Note: the PDK is modified. The flow below ran on IHP SG13G2 with a modified .lib file, in which the cells' delays, pin capacitances and power were randomly rescaled. The results are therefore not those of the original IHP SG13G2. The other PDK files (.lef, .gds, wire RC) are unchanged.

===== src/rtl/alu_cmd_ctrl.sv =====
// Command/response controller wrapped around a combinational ALU: accepts a
// command, drives registered ALU operands, captures the result and holds it until consumed.
module alu_cmd_ctrl #(
  parameter int unsigned bits = 8
) (
  input  logic            clk,
  input  logic            rst_n,
  input  logic            cmd_valid,
  output logic            cmd_ready,
  input  logic [3:0]      cmd_op,
  input  logic [bits-1:0] cmd_a,
  input  logic [bits-1:0] cmd_b,
  input  logic            cmd_flag,
  output logic [bits-1:0] ALUA,
  output logic [bits-1:0] ALUB,
  output logic            ALUFlagIn,
  output logic [3:0]      ALUControl,
  input  logic [bits-1:0] ALUResult,
  input  logic            ALUFlags,
  input  logic            C,
  output logic            rsp_valid,
  input  logic            rsp_ready,
  output logic [bits-1:0] rsp_result,
  output logic            rsp_flag,
  output logic            rsp_carry,
  output logic [3:0]      rsp_op,
  output logic            rsp_err,
  output logic            busy,
  output logic [7:0]      rsp_count
);

  typedef enum logic [1:0] {
    IDLE = 2'd0,
    EXEC = 2'd1,
    RESP = 2'd2
  } state_e;

  localparam logic [3:0] OP_LAST = 4'hC;

  state_e          state_q, state_d;
  logic [bits-1:0] alua_q, alua_d;
  logic [bits-1:0] alub_q, alub_d;
  logic            alu_flag_in_q, alu_flag_in_d;
  logic [3:0]      alu_ctrl_q, alu_ctrl_d;
  logic [bits-1:0] rsp_result_q, rsp_result_d;
  logic            rsp_flag_q, rsp_flag_d;
  logic            rsp_carry_q, rsp_carry_d;
  logic [3:0]      rsp_op_q, rsp_op_d;
  logic            rsp_err_q, rsp_err_d;
  logic [7:0]      rsp_count_q, rsp_count_d;

  always_comb begin
    state_d       = state_q;
    alua_d        = alua_q;
    alub_d        = alub_q;
    alu_flag_in_d = alu_flag_in_q;
    alu_ctrl_d    = alu_ctrl_q;
    rsp_result_d  = rsp_result_q;
    rsp_flag_d    = rsp_flag_q;
    rsp_carry_d   = rsp_carry_q;
    rsp_op_d      = rsp_op_q;
    rsp_err_d     = rsp_err_q;
    rsp_count_d   = rsp_count_q;

    unique case (state_q)
      IDLE: begin
        if (cmd_valid) begin
          alua_d        = cmd_a;
          alub_d        = cmd_b;
          alu_flag_in_d = cmd_flag;
          alu_ctrl_d    = cmd_op;
          rsp_op_d      = cmd_op;
          // Illegal opcodes bypass EXEC and answer immediately with a zeroed result.
          if (cmd_op > OP_LAST) begin
            rsp_err_d    = 1'b1;
            rsp_result_d = '0;
            rsp_flag_d   = 1'b0;
            rsp_carry_d  = 1'b0;
            state_d      = RESP;
          end else begin
            state_d = EXEC;
          end
        end
      end
      EXEC: begin
        rsp_result_d = ALUResult;
        rsp_flag_d   = ALUFlags;
        rsp_carry_d  = C;
        rsp_err_d    = 1'b0;
        state_d      = RESP;
      end
      RESP: begin
        if (rsp_ready) begin
          rsp_count_d = rsp_count_q + 8'd1;
          state_d     = IDLE;
        end
      end
      default: state_d = IDLE;
    endcase
  end

  always_ff @(posedge clk or negedge rst_n) begin
    if (!rst_n) begin
      state_q       <= IDLE;
      alua_q        <= '0;
      alub_q        <= '0;
      alu_flag_in_q <= 1'b0;
      alu_ctrl_q    <= '0;
      rsp_result_q  <= '0;
      rsp_flag_q    <= 1'b0;
      rsp_carry_q   <= 1'b0;
      rsp_op_q      <= '0;
      rsp_err_q     <= 1'b0;
      rsp_count_q   <= '0;
    end else begin
      state_q       <= state_d;
      alua_q        <= alua_d;
      alub_q        <= alub_d;
      alu_flag_in_q <= alu_flag_in_d;
      alu_ctrl_q    <= alu_ctrl_d;
      rsp_result_q  <= rsp_result_d;
      rsp_flag_q    <= rsp_flag_d;
      rsp_carry_q   <= rsp_carry_d;
      rsp_op_q      <= rsp_op_d;
      rsp_err_q     <= rsp_err_d;
      rsp_count_q   <= rsp_count_d;
    end
  end

  assign cmd_ready  = (state_q == IDLE);
  assign rsp_valid  = (state_q == RESP);
  assign busy       = (state_q != IDLE);
  assign ALUA       = alua_q;
  assign ALUB       = alub_q;
  assign ALUFlagIn  = alu_flag_in_q;
  assign ALUControl = alu_ctrl_q;
  assign rsp_result = rsp_result_q;
  assign rsp_flag   = rsp_flag_q;
  assign rsp_carry  = rsp_carry_q;
  assign rsp_op     = rsp_op_q;
  assign rsp_err    = rsp_err_q;
  assign rsp_count  = rsp_count_q;

endmodule


===== config.mk =====
export PLATFORM = ihp-sg13g2
export DESIGN_NAME = alu_cmd_ctrl
export DESIGN_NICKNAME = d
export VERILOG_FILES = /design/src/rtl/alu_cmd_ctrl.sv
export SDC_FILE = /design/constraint.sdc
export NUM_CORES = 1
export LEC_CHECK = 0
export BUFFER_PORTS_ARGS = -buffer_cell sg13g2_buf_2
export CAP_MARGIN = 20
export CORE_AREA = 20 20 128 142
export CTS_BUF_LIST = sg13g2_buf_4
export DETAILED_ROUTE_END_ITERATION = 8
export DIE_AREA = 0 0 148 162
export GPL_TIMING_DRIVEN = 1
export LIB_FILES = /design/modified/sg13g2_stdcell_typ_1p20V_25C.lib
export RECOVER_POWER = 100
export SYNTH_ARGS = -nofsm -noshare
export SYNTH_HDL_FRONTEND = slang
export SYNTH_SLANG_ARGS = --single-unit

===== constraint.sdc =====
create_clock -name clk -period 0.8 [get_ports clk]
set_input_delay 0.04 -clock clk [delete_from_list [all_inputs] [get_ports clk]]
set_output_delay 0.04 -clock clk [all_outputs]
set_load 0.01 [all_outputs]

===== ihp-sg13g2_excerpts/config.mk =====
# Excerpt of ihp-sg13g2/config.mk
# The design's config.mk overrides what is set with ?=.
export DONT_USE_CELLS += \
sg13g2_lgcp_1 \
sg13g2_sighold \
sg13g2_slgcp_1 \
sg13g2_dfrbp_2
export CORE_MARGIN ?= 17.5
export PLACE_DENSITY ?= 0.65
export MIN_ROUTING_LAYER    ?= Metal2
export MAX_ROUTING_LAYER    ?= Metal5

===== ihp-sg13g2_excerpts/tech.lef =====
# Excerpt of ihp-sg13g2/lef/sg13g2_tech.lef
LAYER Metal2
  TYPE ROUTING ;
  DIRECTION VERTICAL ;
  PITCH 0.48 ;
  WIDTH 0.20 ;
END Metal2
LAYER Metal3
  TYPE ROUTING ;
  DIRECTION HORIZONTAL ;
  PITCH 0.42 ;
  WIDTH 0.20 ;
END Metal3
LAYER Metal4
  TYPE ROUTING ;
  DIRECTION VERTICAL ;
  PITCH 0.48 ;
  WIDTH 0.20 ;
END Metal4
LAYER Metal5
  TYPE ROUTING ;
  DIRECTION HORIZONTAL ;
  PITCH 0.42 ;
  WIDTH 0.20 ;
END Metal5
# Excerpt of ihp-sg13g2/lef/sg13g2_stdcell.lef
SITE CoreSite
  CLASS CORE ;
  SIZE 0.48 BY 3.78 ;
END CoreSite

===== ihp-sg13g2_excerpts/setRC.tcl =====
# Excerpt of ihp-sg13g2/setRC.tcl
# kohm/um and pF/um, for estimates until the routed wires are extracted.
set_layer_rc -layer Metal2 -resistance 2.53519E-03 -capacitance 1.69121E-04
set_layer_rc -layer Metal3 -resistance 1.54329E-03 -capacitance 1.82832E-04
set_layer_rc -layer Metal4 -resistance 6.31424E-04 -capacitance 1.66454E-04
set_layer_rc -layer Metal5 -resistance 6.84051E-04 -capacitance 8.57431E-05
set_wire_rc -signal -resistance 2.07259E-03 -capacitance 1.73072E-04
set_wire_rc -clock -resistance 2.48603E-03 -capacitance 1.44812E-04

===== ihp-sg13g2_excerpts/modified/cells.lib =====
/* modified .lib (not the original values) */
/* Excerpt of the modified library that the flow read. Cells: for some kinds of gate, the type with
   the most instances after synthesis of run 1. It also covers part of the worst setup path after
   layout of run 1. Some of that path's arcs have their delay table, with only the index points near
   the path's slews and loads. Of an arc's conditions, only those that set its delay on the path are
   kept. Further tables are examples, with their first few index points only. Everything else is
   left out. */
/* /design/modified/sg13g2_stdcell_typ_1p20V_25C.lib (modified) */
library (sg13g2_stdcell_typ_1p20V_25C) {
  delay_model : table_lookup;
  capacitive_load_unit (1,pf);
  leakage_power_unit : "1pW";
  time_unit : "1ns";
  voltage_unit : "1V";
  input_threshold_pct_fall : 50;
  input_threshold_pct_rise : 50;
  nom_voltage : 1.2;
  output_threshold_pct_fall : 50;
  output_threshold_pct_rise : 50;
  slew_lower_threshold_pct_fall : 20;
  slew_lower_threshold_pct_rise : 20;
  slew_upper_threshold_pct_fall : 80;
  slew_upper_threshold_pct_rise : 80;
  power_lut_template (POWER_7x7ds1) {
    variable_1 : input_transition_time;
    variable_2 : total_output_net_capacitance;
  }
  lu_table_template (TIMING_DELAY_7x7ds1) {
    variable_1 : input_net_transition;
    variable_2 : total_output_net_capacitance;
  }
  power_lut_template (passive_POWER_7x1ds1) {
    variable_1 : input_transition_time;
  }
  cell (sg13g2_a21oi_1) {
    area : 9.072;
    cell_leakage_power : 75.5548;
    pin (Y) {
      direction : "output";
      function : "!((A1*A2)+B1)";
      max_capacitance : 0.3;
      timing () {
        related_pin : "A1";
        timing_sense : negative_unate;
        timing_type : combinational;
        cell_rise (TIMING_DELAY_7x7ds1) {
          index_1 ("0.0186, 0.0966, 0.174");
          index_2 ("0.001, 0.0234");
          values ( \
            "0.0576995, 0.219805", \
            "0.0893568, 0.259729", \
            "0.106686, 0.293296" \
          );
        }
      }
    }
    pin (A1) {
      direction : "input";
      capacitance : 0.00217002;
    }
    pin (A2) {
      direction : "input";
      capacitance : 0.00219563;
    }
    pin (B1) {
      direction : "input";
      capacitance : 0.00207237;
    }
  }
  cell (sg13g2_and4_1) {
    area : 14.5152;
    cell_leakage_power : 129.123;
    pin (X) {
      direction : "output";
      function : "(A*B*C*D)";
      max_capacitance : 0.3;
      timing () {
        related_pin : "A";
        timing_sense : positive_unate;
        timing_type : combinational;
        cell_rise (TIMING_DELAY_7x7ds1) {
          index_1 ("0.0186, 0.0966, 0.174");
          index_2 ("0.001, 0.0234");
          values ( \
            "0.0762346, 0.131755", \
            "0.0963862, 0.152367", \
            "0.112845, 0.16944" \
          );
        }
      }
    }
    pin (A) {
      direction : "input";
      capacitance : 0.00177733;
    }
    pin (B) {
      direction : "input";
      capacitance : 0.00187184;
    }
    pin (C) {
      direction : "input";
      capacitance : 0.00186839;
    }
    pin (D) {
      direction : "input";
      capacitance : 0.00187436;
    }
  }
  cell (sg13g2_buf_1) {
    area : 7.2576;
    cell_leakage_power : 110.317;
    pin (X) {
      direction : "output";
      function : "A";
      max_capacitance : 0.3;
      timing () {
        related_pin : "A";
        timing_sense : positive_unate;
        timing_type : combinational;
        cell_fall (TIMING_DELAY_7x7ds1) {
          index_1 ("0.0186, 0.0966, 0.174");
          index_2 ("0.039, 0.0648");
          values ( \
            "0.0999418, 0.140118", \
            "0.123959, 0.164167", \
            "0.138965, 0.17928" \
          );
        }
      }
    }
    pin (A) {
      direction : "input";
      capacitance : 0.00169754;
    }
  }
  cell (sg13g2_dfrbpq_1) {
    area : 48.9888;
    cell_leakage_power : 362.466;
    pin (Q) {
      direction : "output";
      function : "IQ";
      max_capacitance : 0.3;
      timing () {
        related_pin : "CLK";
        timing_sense : non_unate;
        timing_type : rising_edge;
        cell_fall (TIMING_DELAY_7x7ds1) {
          index_1 ("0.0186, 0.0966");
          index_2 ("0.001, 0.0234, 0.039");
          values ( \
            "0.117257, 0.15893, 0.185236", \
            "0.145839, 0.187608, 0.214018" \
          );
        }
      }
    }
    pin (CLK) {
      direction : "input";
      capacitance : 0.00229883;
      internal_power () {
        rise_power (passive_POWER_7x1ds1) {
          index_1 ("0.0186, 0.0966, 0.174");
          values ( \
            "0.0101631, 0.00980766, 0.00983195" \
          );
        }
      }
    }
    pin (D) {
      direction : "input";
      capacitance : 0.00117828;
    }
    pin (RESET_B) {
      direction : "input";
      capacitance : 0.00422193;
    }
    ff (IQ,IQN) {
      clear : "RESET_B'";
      clocked_on : "CLK";
      next_state : "D";
    }
  }
  cell (sg13g2_inv_1) {
    area : 5.4432;
    cell_leakage_power : 77.4939;
    pin (Y) {
      direction : "output";
      function : "!(A)";
      max_capacitance : 0.3;
    }
    pin (A) {
      direction : "input";
      capacitance : 0.00263805;
    }
  }
  cell (sg13g2_inv_2) {
    area : 7.2576;
    pin (Y) {
      direction : "output";
      function : "!(A)";
      max_capacitance : 0.6;
      timing () {
        related_pin : "A";
        timing_sense : negative_unate;
        timing_type : combinational;
        cell_rise (TIMING_DELAY_7x7ds1) {
          index_1 ("0.0186, 0.0966");
          index_2 ("0.001, 0.0468, 0.078");
          values ( \
            "0.017703, 0.0834591, 0.126274", \
            "0.0333269, 0.125449, 0.16998" \
          );
        }
      }
    }
    pin (A) {
      direction : "input";
      capacitance : 0.00522089;
    }
  }
  cell (sg13g2_mux2_1) {
    area : 18.144;
    cell_leakage_power : 354.728;
    pin (X) {
      direction : "output";
      function : "(!S*A0)+(S*A1)";
      max_capacitance : 0.3;
      timing () {
        related_pin : "S";
        timing_sense : negative_unate;
        timing_type : combinational;
        when : "(A0 * !A1)";
        cell_rise (TIMING_DELAY_7x7ds1) {
          index_1 ("0.0966, 0.174");
          index_2 ("0.001, 0.0234");
          values ( \
            "0.110159, 0.161475", \
            "0.125484, 0.176781" \
          );
        }
      }
      internal_power () {
        related_pin : "S";
        rise_power (POWER_7x7ds1) {
          index_1 ("0.0186, 0.0966, 0.174");
          index_2 ("0.001, 0.0234");
          values ( \
            "0.0114367, 0.0119163", \
            "0.0113216, 0.0117769", \
            "0.0112823, 0.0116484" \
          );
        }
      }
    }
    pin (A0) {
      direction : "input";
      capacitance : 0.00264152;
    }
    pin (A1) {
      direction : "input";
      capacitance : 0.00274038;
    }
    pin (S) {
      direction : "input";
      capacitance : 0.00479779;
    }
  }
  cell (sg13g2_nand2_1) {
    area : 7.2576;
    cell_leakage_power : 80.4331;
    pin (Y) {
      direction : "output";
      function : "!(A*B)";
      max_capacitance : 0.3;
      internal_power () {
        related_pin : "B";
        rise_power (POWER_7x7ds1) {
          index_1 ("0.0186, 0.0966");
          index_2 ("0.001, 0.0234, 0.039");
          values ( \
            "0.00289641, 0.00311548, 0.00307883", \
            "0.00266989, 0.00291335, 0.00292106" \
          );
        }
      }
    }
    pin (A) {
      direction : "input";
      capacitance : 0.00268391;
    }
    pin (B) {
      direction : "input";
      capacitance : 0.00276965;
    }
  }
  cell (sg13g2_nand2_2) {
    area : 10.8864;
    pin (Y) {
      direction : "output";
      function : "!(A*B)";
      max_capacitance : 0.6;
      timing () {
        related_pin : "B";
        timing_sense : negative_unate;
        timing_type : combinational;
        cell_fall (TIMING_DELAY_7x7ds1) {
          index_1 ("0.0186, 0.0966, 0.174");
          index_2 ("0.001, 0.0468");
          values ( \
            "0.0405832, 0.161154", \
            "0.0694002, 0.205885", \
            "0.0855788, 0.244061" \
          );
        }
      }
    }
    pin (A) {
      direction : "input";
      capacitance : 0.00520021;
    }
    pin (B) {
      direction : "input";
      capacitance : 0.00531321;
    }
  }
  cell (sg13g2_nor2b_1) {
    area : 9.072;
    cell_leakage_power : 85.9703;
    pin (Y) {
      direction : "output";
      function : "!(A+!B_N)";
      max_capacitance : 0.3;
      timing () {
        related_pin : "A";
        timing_sense : negative_unate;
        timing_type : combinational;
        cell_rise (TIMING_DELAY_7x7ds1) {
          index_1 ("0.0186, 0.0966");
          index_2 ("0.001, 0.0234");
          values ( \
            "0.0342623, 0.163045", \
            "0.0565065, 0.197259" \
          );
        }
      }
    }
    pin (A) {
      direction : "input";
      capacitance : 0.00251419;
    }
    pin (B_N) {
      direction : "input";
      capacitance : 0.0019487;
    }
  }
  cell (sg13g2_o21ai_1) {
    area : 9.072;
    cell_leakage_power : 176.03;
    pin (Y) {
      direction : "output";
      function : "!((A1+A2)*B1)";
      max_capacitance : 0.3;
      timing () {
        related_pin : "A1";
        timing_sense : negative_unate;
        timing_type : combinational;
        cell_rise (TIMING_DELAY_7x7ds1) {
          index_1 ("0.0186, 0.0966, 0.174");
          index_2 ("0.001, 0.0234, 0.039");
          values ( \
            "0.0721888, 0.241517, 0.357463", \
            "0.102976, 0.276515, 0.392766", \
            "0.122995, 0.306466, 0.423143" \
          );
        }
      }
    }
    pin (A1) {
      direction : "input";
      capacitance : 0.00316926;
    }
    pin (A2) {
      direction : "input";
      capacitance : 0.00314016;
    }
    pin (B1) {
      direction : "input";
      capacitance : 0.00301705;
    }
  }
  cell (sg13g2_or2_1) {
    area : 9.072;
    cell_leakage_power : 160.853;
    pin (X) {
      direction : "output";
      function : "(A+B)";
      max_capacitance : 0.3;
      timing () {
        related_pin : "B";
        timing_sense : positive_unate;
        timing_type : combinational;
        cell_fall (TIMING_DELAY_7x7ds1) {
          index_1 ("0.0186, 0.0966");
          index_2 ("0.001, 0.0234");
          values ( \
            "0.0946179, 0.165875", \
            "0.129775, 0.201983" \
          );
        }
      }
    }
    pin (A) {
      direction : "input";
      capacitance : 0.001975;
    }
    pin (B) {
      direction : "input";
      capacitance : 0.0018377;
    }
  }
  cell (sg13g2_xnor2_1) {
    area : 14.5152;
    cell_leakage_power : 134.389;
    pin (Y) {
      direction : "output";
      function : "!(A^B)";
      max_capacitance : 0.3;
      timing () {
        related_pin : "A";
        timing_sense : non_unate;
        timing_type : combinational;
        cell_rise (TIMING_DELAY_7x7ds1) {
          index_1 ("0.0186, 0.0966, 0.174");
          index_2 ("0.001, 0.0234, 0.039");
          values ( \
            "0.0380773, 0.13049, 0.193443", \
            "0.0573565, 0.153008, 0.216215", \
            "0.069333, 0.172457, 0.23621" \
          );
        }
      }
    }
    pin (A) {
      direction : "input";
      capacitance : 0.004385;
    }
    pin (B) {
      direction : "input";
      capacitance : 0.00396888;
    }
  }
}

# results with the modified .lib
# --- Cells and area after synthesis of run 1, for the excerpt's cell types ---
synth_cells_by_type:
  columns: ["lib_cell", "n", "total_area_um2"]
  rows:
  - ["dfrbpq_1", 42, 2057.5]
  - ["nand2_1", 23, 166.9]
  - ["mux2_1", 21, 381.0]
  - ["o21ai_1", 11, 99.8]
  - ["buf_1", 7, 50.8]
  - ["xnor2_1", 5, 72.6]
  - ["inv_1", 4, 21.8]
  - ["nor2b_1", 3, 27.2]
  - ["or2_1", 2, 18.1]
  - ["and4_1", 1, 14.5]
  - ["nand2_2", 1, 10.9]
  - ["a21oi_1", 1, 9.1]
  - ["inv_2", 1, 7.3]
  - ["types not in the excerpt (9)", 18, 203.2]
  - ["total", 140, 3140.7]

# --- Cell delays on the worst setup path of the routed design of run 1 ---
# With extracted wires. A load is pins plus wire; the timer also models wire resistance, so a delay can differ from the table's value at that load.
layout_path_start:
  kind: "flip-flop to flip-flop"
  launch_clock_arrival_ns: 0.1427
layout_path_arcs:
  columns: ["lib_cell", "pins", "edges", "input_wire_delay_ns", "in_slew_ns", "fanout", "load_pF", "arc_delay_ns"]
  rows:
  - ["dfrbpq_1", "CLK to Q", "rise to fall", 0.0000, 0.0269, 5, 0.0184, 0.1527]
  - ["or2_1", "B to X", "fall to fall", 0.0001, 0.0489, 2, 0.0096, 0.1357]
  - ["inv_2", "A to Y", "fall to rise", 0.0001, 0.0507, 2, 0.0099, 0.0390]
  - ["nand2_2", "B to Y", "rise to fall", 0.0001, 0.0318, 4, 0.0119, 0.0748]
  - ["buf_1", "A to X", "fall to fall", 0.0001, 0.0561, 8, 0.0434, 0.1182]
  - ["mux2_1", "S to X", "fall to rise", 0.0005, 0.0974, 1, 0.0020, 0.1127]
layout_path_end:
  t_arrival_ns: 0.7767
  required_ns: 0.8572
  slack_ns: 0.0805

# results with the modified .lib
==> results.json, run 1 <==
{
  "synth-seq-area-share_pct": 65.5,
  "clk_latency_ns": 0.14,
  "die_h_um": 162,
  "multi_input_area_um2": 974,
  "synth_nets": 175,
  "antenna_found_initial": 0,
  "cts_post_setup_buffers_inserted": 0,
  "worstSetupStartpointType": "flop",
  "cts_tree": "done",
  "max_cap_violations": 0,
  "diodes": 0,
  "hold_violations": 0,
  "track_usage_pct": 3.94,
  "core_area_um2": 12600,
  "cp.required_ns": 0.86,
  "rsz0062_at_grt": "no",
  "maxSlewHeadroom_pct": 92.7,
  "start_util_pct": 24.9,
  "clockBufferDepth": 2,
  "yosys_register_bits": 42,
  "final_nets": 276,
  "final_max_slew_viol_count": 0,
  "status": "completed",
  "max_stage_delay_ns": 0.15,
  "yosysWarnings": 1,
  "crit_type": "flop to flop",
  "grt_pass1_vias": 1433,
  "grt.overflow.total": 0,
  "fin_hold_ws_ns": 0.0318,
  "ant_nets": 0,
  "dr.pass1.iters": 4,
  "clk_pin_slew_worst_paths_ns": 0.03,
  "drive_above_1_share_pct": 19.2,
  "critPathSlowestCell": "dfrbpq_1",
  "cts_buffers": 9,
  "cts_hold_buf": 0,
  "post-route-drc-count": 0,
  "final_cell_mix": "buf_1 (64), dfrbpq_1 (42), buf_2 (35)",
  "syn_area_um2": 3140,
  "peakVddDrop_mv": 16.7,
  "p_per_area_nw_per_um2": 1820,
  "fmax_mhz": 1390,
  "routabilityCongestion": 0.591,
  "crit_chain": "or2_1, inv_2, nand2_2, buf_1, mux2_1",
  "cts_root_buffer": "buf_4",
  "layout_commonest_cell": "buf_1",
  "nFillCells": 848,
  "power.total_mw": 7.28,
  "cp-end-kind": "flop",
  "drt_iter0_markers": 17,
  "hp-class": "primary input to flop",
  "yosysUniqueCellTypes": 22,
  "tns_ns": 0,
  "nWellTaps": 0,
  "vias_per_cell": 5.09,
  "clock_sinks": 42,
  "routedWlPerCell_um": 27.2,
  "worst_slew_pin_slew_ns": 0.183,
  "setup_violations": 0,
  "grt_pass1_wl_um": 9680,
  "seq_area_um2": 2060,
  "rows": 31,
  "path_max_fanout": 8,
  "drv_fanout": 0,
  "arrival_ns": 0.78,
  "finalCriticalPeriod_ns": 0.720,
  "io_pins": 82,
  "syn_area_per_cell_um2": 22.4,
  "postSynthCellCount": 140,
  "grt_max_degree": 9,
  "hpwl_um": 5660,
  "area_growth_syn_to_layout_pct": 27.6,
  "fin_crit_sh_pct": 89.9,
  "port_buffers": 81,
  "skew_ns": 0.00154,
  "rrSetupSlack_ns": 0.08,
  "p_leak_nw": 734,
  "die_area_um2": 24000,
  "cts_resized": 0,
  "routed_wl_um": 6670,
  "vias": 1246,
  "dieWidth_um": 148,
  "h-tree-depth": 3
}
==> critical path, delay by kind of cell, from the launching register on <==
kind | cells | cell delay, ns
buffers and inverters | 2 | 0.16
flip-flops | 1 | 0.15
multiplexers | 1 | 0.11
AND/OR/NAND/NOR | 2 | 0.21
==> metrics by stage <==
step	instance area [um2]	std cells	util, %	worst slack, ns
floorplan	3140	140	-	0.0927
global placement	3930	230	31.2	0.102
detailed placement	3930	230	31.2	0.0563
CTS	4090	245	32.5	0.0482
global route	4010	245	31.8	0.000908
finish	4010	245	31.8	0.0805
==> synthesized netlist by cell type <==
library cell  count  area share, %
a21oi_1           1           0.29
and4_1            1           0.46
buf_1             7            1.6
buf_4             2           0.92
dfrbpq_1         42             66
inv_1             4           0.69
inv_2             1           0.23
mux2_1           21             12
nand2_1          23            5.3
nand2_2           1           0.35
nand2b_1          2           0.58
nand2b_2          1           0.46
nand3_1           2           0.58
nand4_1           3            1.0
nor2_1            1           0.23
nor2b_1           3           0.87
nor3_1            2           0.58
nor4_1            2           0.69
o21ai_1          11            3.2
or2_1             2           0.58
xnor2_1           5            2.3
xor2_1            3            1.4
==> metal layers <==
metal | part of all wire, % | GRT usage, % | vias to the layer above | wire length (um)
Metal3 | 53 | 7.21 | 2 | 3540
Metal1 | - | - | 706 | -
Metal5 | 0 | 0 | - | 0
Metal2 | 47 | 8.68 | 538 | 3130
Metal4 | 0.030 | 0 | 0 | 2
==> cell families (layout without fill, tap and decap cells) <==
family / Yosys count / count (layout) / synth area share, %
compound gates: 12 / 12 / 3.47
xor+xnor: 8 / 8 / 3.70
buf+inv: 14 / 119 / 3.47
flops: 42 / 42 / 65.5
mux: 21 / 21 / 12.1
simple gates: 43 / 43 / 11.7
==> final timing paths <==
kind,from,to,depth (start not counted)
setup / recovery,state_q[1],ALUA[5],5
hold / removal,cmd_a[1],ALUA[1],2
setup reg to reg,state_q[1],ALUA[5],5
hold reg to reg,rsp_count[7],rsp_count[7],1
max in group asynchronous,rst_n,ALUA[6],3
min in group asynchronous,rst_n,ALUA[0],1
==> cell type report <==
cell class,count,share of cell area (%)
clock buffers,9,3.26
clock inverters,6,0.815
inverters,5,0.725
multi-input cells,84,24.3
flip-flops and latches,42,51.4
repair buffers,99,19.5
==> power by group <==
group	switching, mW	internal, mW	total (mW)
Clock	0.417	0.577	0.994
Sequential	0.309	3.83	4.14
Combinational	0.934	1.21	2.14
Total	1.66	5.62	7.28
==> registers in the layout, indices dropped and copies added (netlist names) <==
register and count:
ALUA 8, ALUB 8, ALUFlagIn 1, rsp_carry 1, rsp_count 8, rsp_err 1
rsp_flag 1, rsp_op 4, rsp_result 8, state_q 2
No activity file was read; power rests on OpenSTA's default activity.
==> run 2, diff against run 1 <==
==> constraint.sdc (replaced) <==
create_clock -name clk -period 0.8 [get_ports clk]
set_input_delay 0.12 -clock clk [delete_from_list [all_inputs] [get_ports clk]]
set_output_delay 0.12 -clock clk [all_outputs]
set_load 0.01 [all_outputs]
# results with the modified .lib
==> run 2 against run 1 <==
Against the previous run:
- first-iteration DRC count grew 76%
- maximum frequency fell by 1.5%
- combinational power about the same
- global-route usage about the same
- critical endpoint is now rsp_result[1]
- highest routed layer unchanged
==> results.json, run 2 (synthesized netlist as in run 1, its figures left out) <==
{
  "clk_pin_slew_worst_paths_ns": 0.03,
  "crit_path_start": "state_q[1]",
  "fmax_mhz": 1370,
  "diodes": 0,
  "maxSlewHeadroom_pct": 93.9,
  "cts_hold_buf": 0,
  "cts_tree": "done",
  "layout_commonest_cell": "buf_1",
  "wl_metal4_um": 10,
  "hold_violations": 0,
  "path_max_fanout": 8,
  "ant_nets": 0,
  "final_max_slew_viol_count": 0,
  "setup_violations": 0,
  "antenna_found_initial": 0,
  "clock_sinks": 42,
  "drt_iter0_markers": 30,
  "crit_chain": "nand2b_1, buf_1, nand2_1, o21ai_1",
  "post-route-drc-count": 0,
  "crit_type": "flop to flop",
  "die_h_um": 162,
  "h-tree-depth": 3,
  "cts_post_setup_buffers_inserted": 0,
  "max_cap_violations": 0,
  "grt_pass1_wl_um": 9900,
  "area_growth_syn_to_layout_pct": 27.0,
  "clockBufferDepth": 2,
  "vias_per_cell": 5.07,
  "rows": 31,
  "dieWidth_um": 148,
  "port_buffers": 81,
  "grt_pass1_vias": 1460,
  "nWellTaps": 0,
  "max_stage_delay_ns": 0.17,
  "wirelength_metal2_um": 3180,
  "finalCriticalPeriod_ns": 0.730,
  "io_pins": 82,
  "clk_latency_ns": 0.14,
  "placed_cells": 228,
  "post-place-ws_ns": 0.0680,
  "start_util_pct": 24.9,
  "grt_max_degree": 9,
  "peakVddDrop_mv": 15.2,
  "drive_above_1_share_pct": 18.5,
  "placed_area_um2": 3920,
  "core_area_um2": 12600,
  "fin_hold_ws_ns": 0.111,
  "worstSetupStartpointType": "flop",
  "status": "completed",
  "metal3_length_um": 3590,
  "routabilityCongestion": 0.592,
  "holdCritStartpoint": "cmd_b[6]",
  "cp.required_ns": 0.84,
  "hpwl_um": 5730,
  "die_area_um2": 24000,
  "fin_crit_sh_pct": 91.3,
  "drv_fanout": 0,
  "cp-end-kind": "flop",
  "skew_ns": 0.00285,
  "p_per_area_nw_per_um2": 1830,
  "final_nets": 274,
  "worst_slew_pin_slew_ns": 0.153,
  "worstReg2RegStart": "state_q[1]",
  "routed_wl_um": 6770,
  "critPathSlowestCell": "dfrbpq_1",
  "arrival_ns": 0.77,
  "rsz0062_at_grt": "no",
  "finalWorstSetupSlack_ns": 0.0695,
  "cts_root_buffer": "buf_4",
  "finish.utilization_pct": 31.7,
  "tns_ns": 0,
  "routedWlPerCell_um": 27.9,
  "final_cell_mix": "buf_1 (63), dfrbpq_1 (42), buf_2 (34)",
  "hp-class": "primary input to flop",
  "dr.pass1.iters": 4,
  "grt.overflow.total": 0,
  "final_cell_count_no_fill": 243,
  "postLayoutCellArea_um2": 3990,
  "p_leak_nw": 732,
  "track_usage_pct": 3.98,
  "vias": 1233,
  "power.total_mw": 7.28,
  "cts_buffers": 9
}
==> run 2: cell count changes in the layout (fill, tap and decap cells not counted), sizes merged <==
cell	change
buf	-2
==> run 2: final cells by class <==
| cell class | instances | area (um2) |
|---|---|---|
| Clock buffer | 9 | 131 |
| Clock inverter | 6 | 32.7 |
| Fill cell | 860 | 8610 |
| Inverter | 5 | 27.2 |
| Multi-Input combinational cell | 84 | 974 |
| Sequential cell | 42 | 2060 |
| Timing Repair Buffer | 97 | 766 |
==> run 2: path summary, 6_finish.rpt <==
kind	end	slack, ns	depth (start not counted)
worst max register to register	rsp_result[1]	0.07	4
max in group asynchronous	rsp_count[5]	0.35	3
worst min register to register	rsp_count[7]	0.19	1
worst min-delay path	ALUB[6]	0.11	2
min in group asynchronous	state_q[0]	0.18	1
worst max-delay path	rsp_result[1]	0.07	4
==> run 2: what timing repair did <==
action | CTS | global route
gates resized for setup | 0 | 1
setup endpoints to repair | 0 | 1
hold endpoints to repair | 0 | 0
==> run 2: per-layer routing <==
metal	vias to the layer above	share of wire, %	GRT usage [%]
Metal5	-	0	0
Metal4	0	0.15	0
Metal3	6	53	7.39
Metal2	523	47	8.62
Metal1	704	-	-
==> run 2: power breakdown <==
group          switching, mW  internal [mW]  total (mW)
Combinational          0.932           1.19        2.12
Sequential             0.320           3.83        4.15
Clock                  0.427          0.577        1.00
==> run 2: worst max-delay path, delay by kind of cell, from the launching register on <==
family | cells | cell delay (ns)
simple gates | 2 | 0.23
flops | 1 | 0.17
compound gates | 1 | 0.10
buf+inv | 1 | 0.13
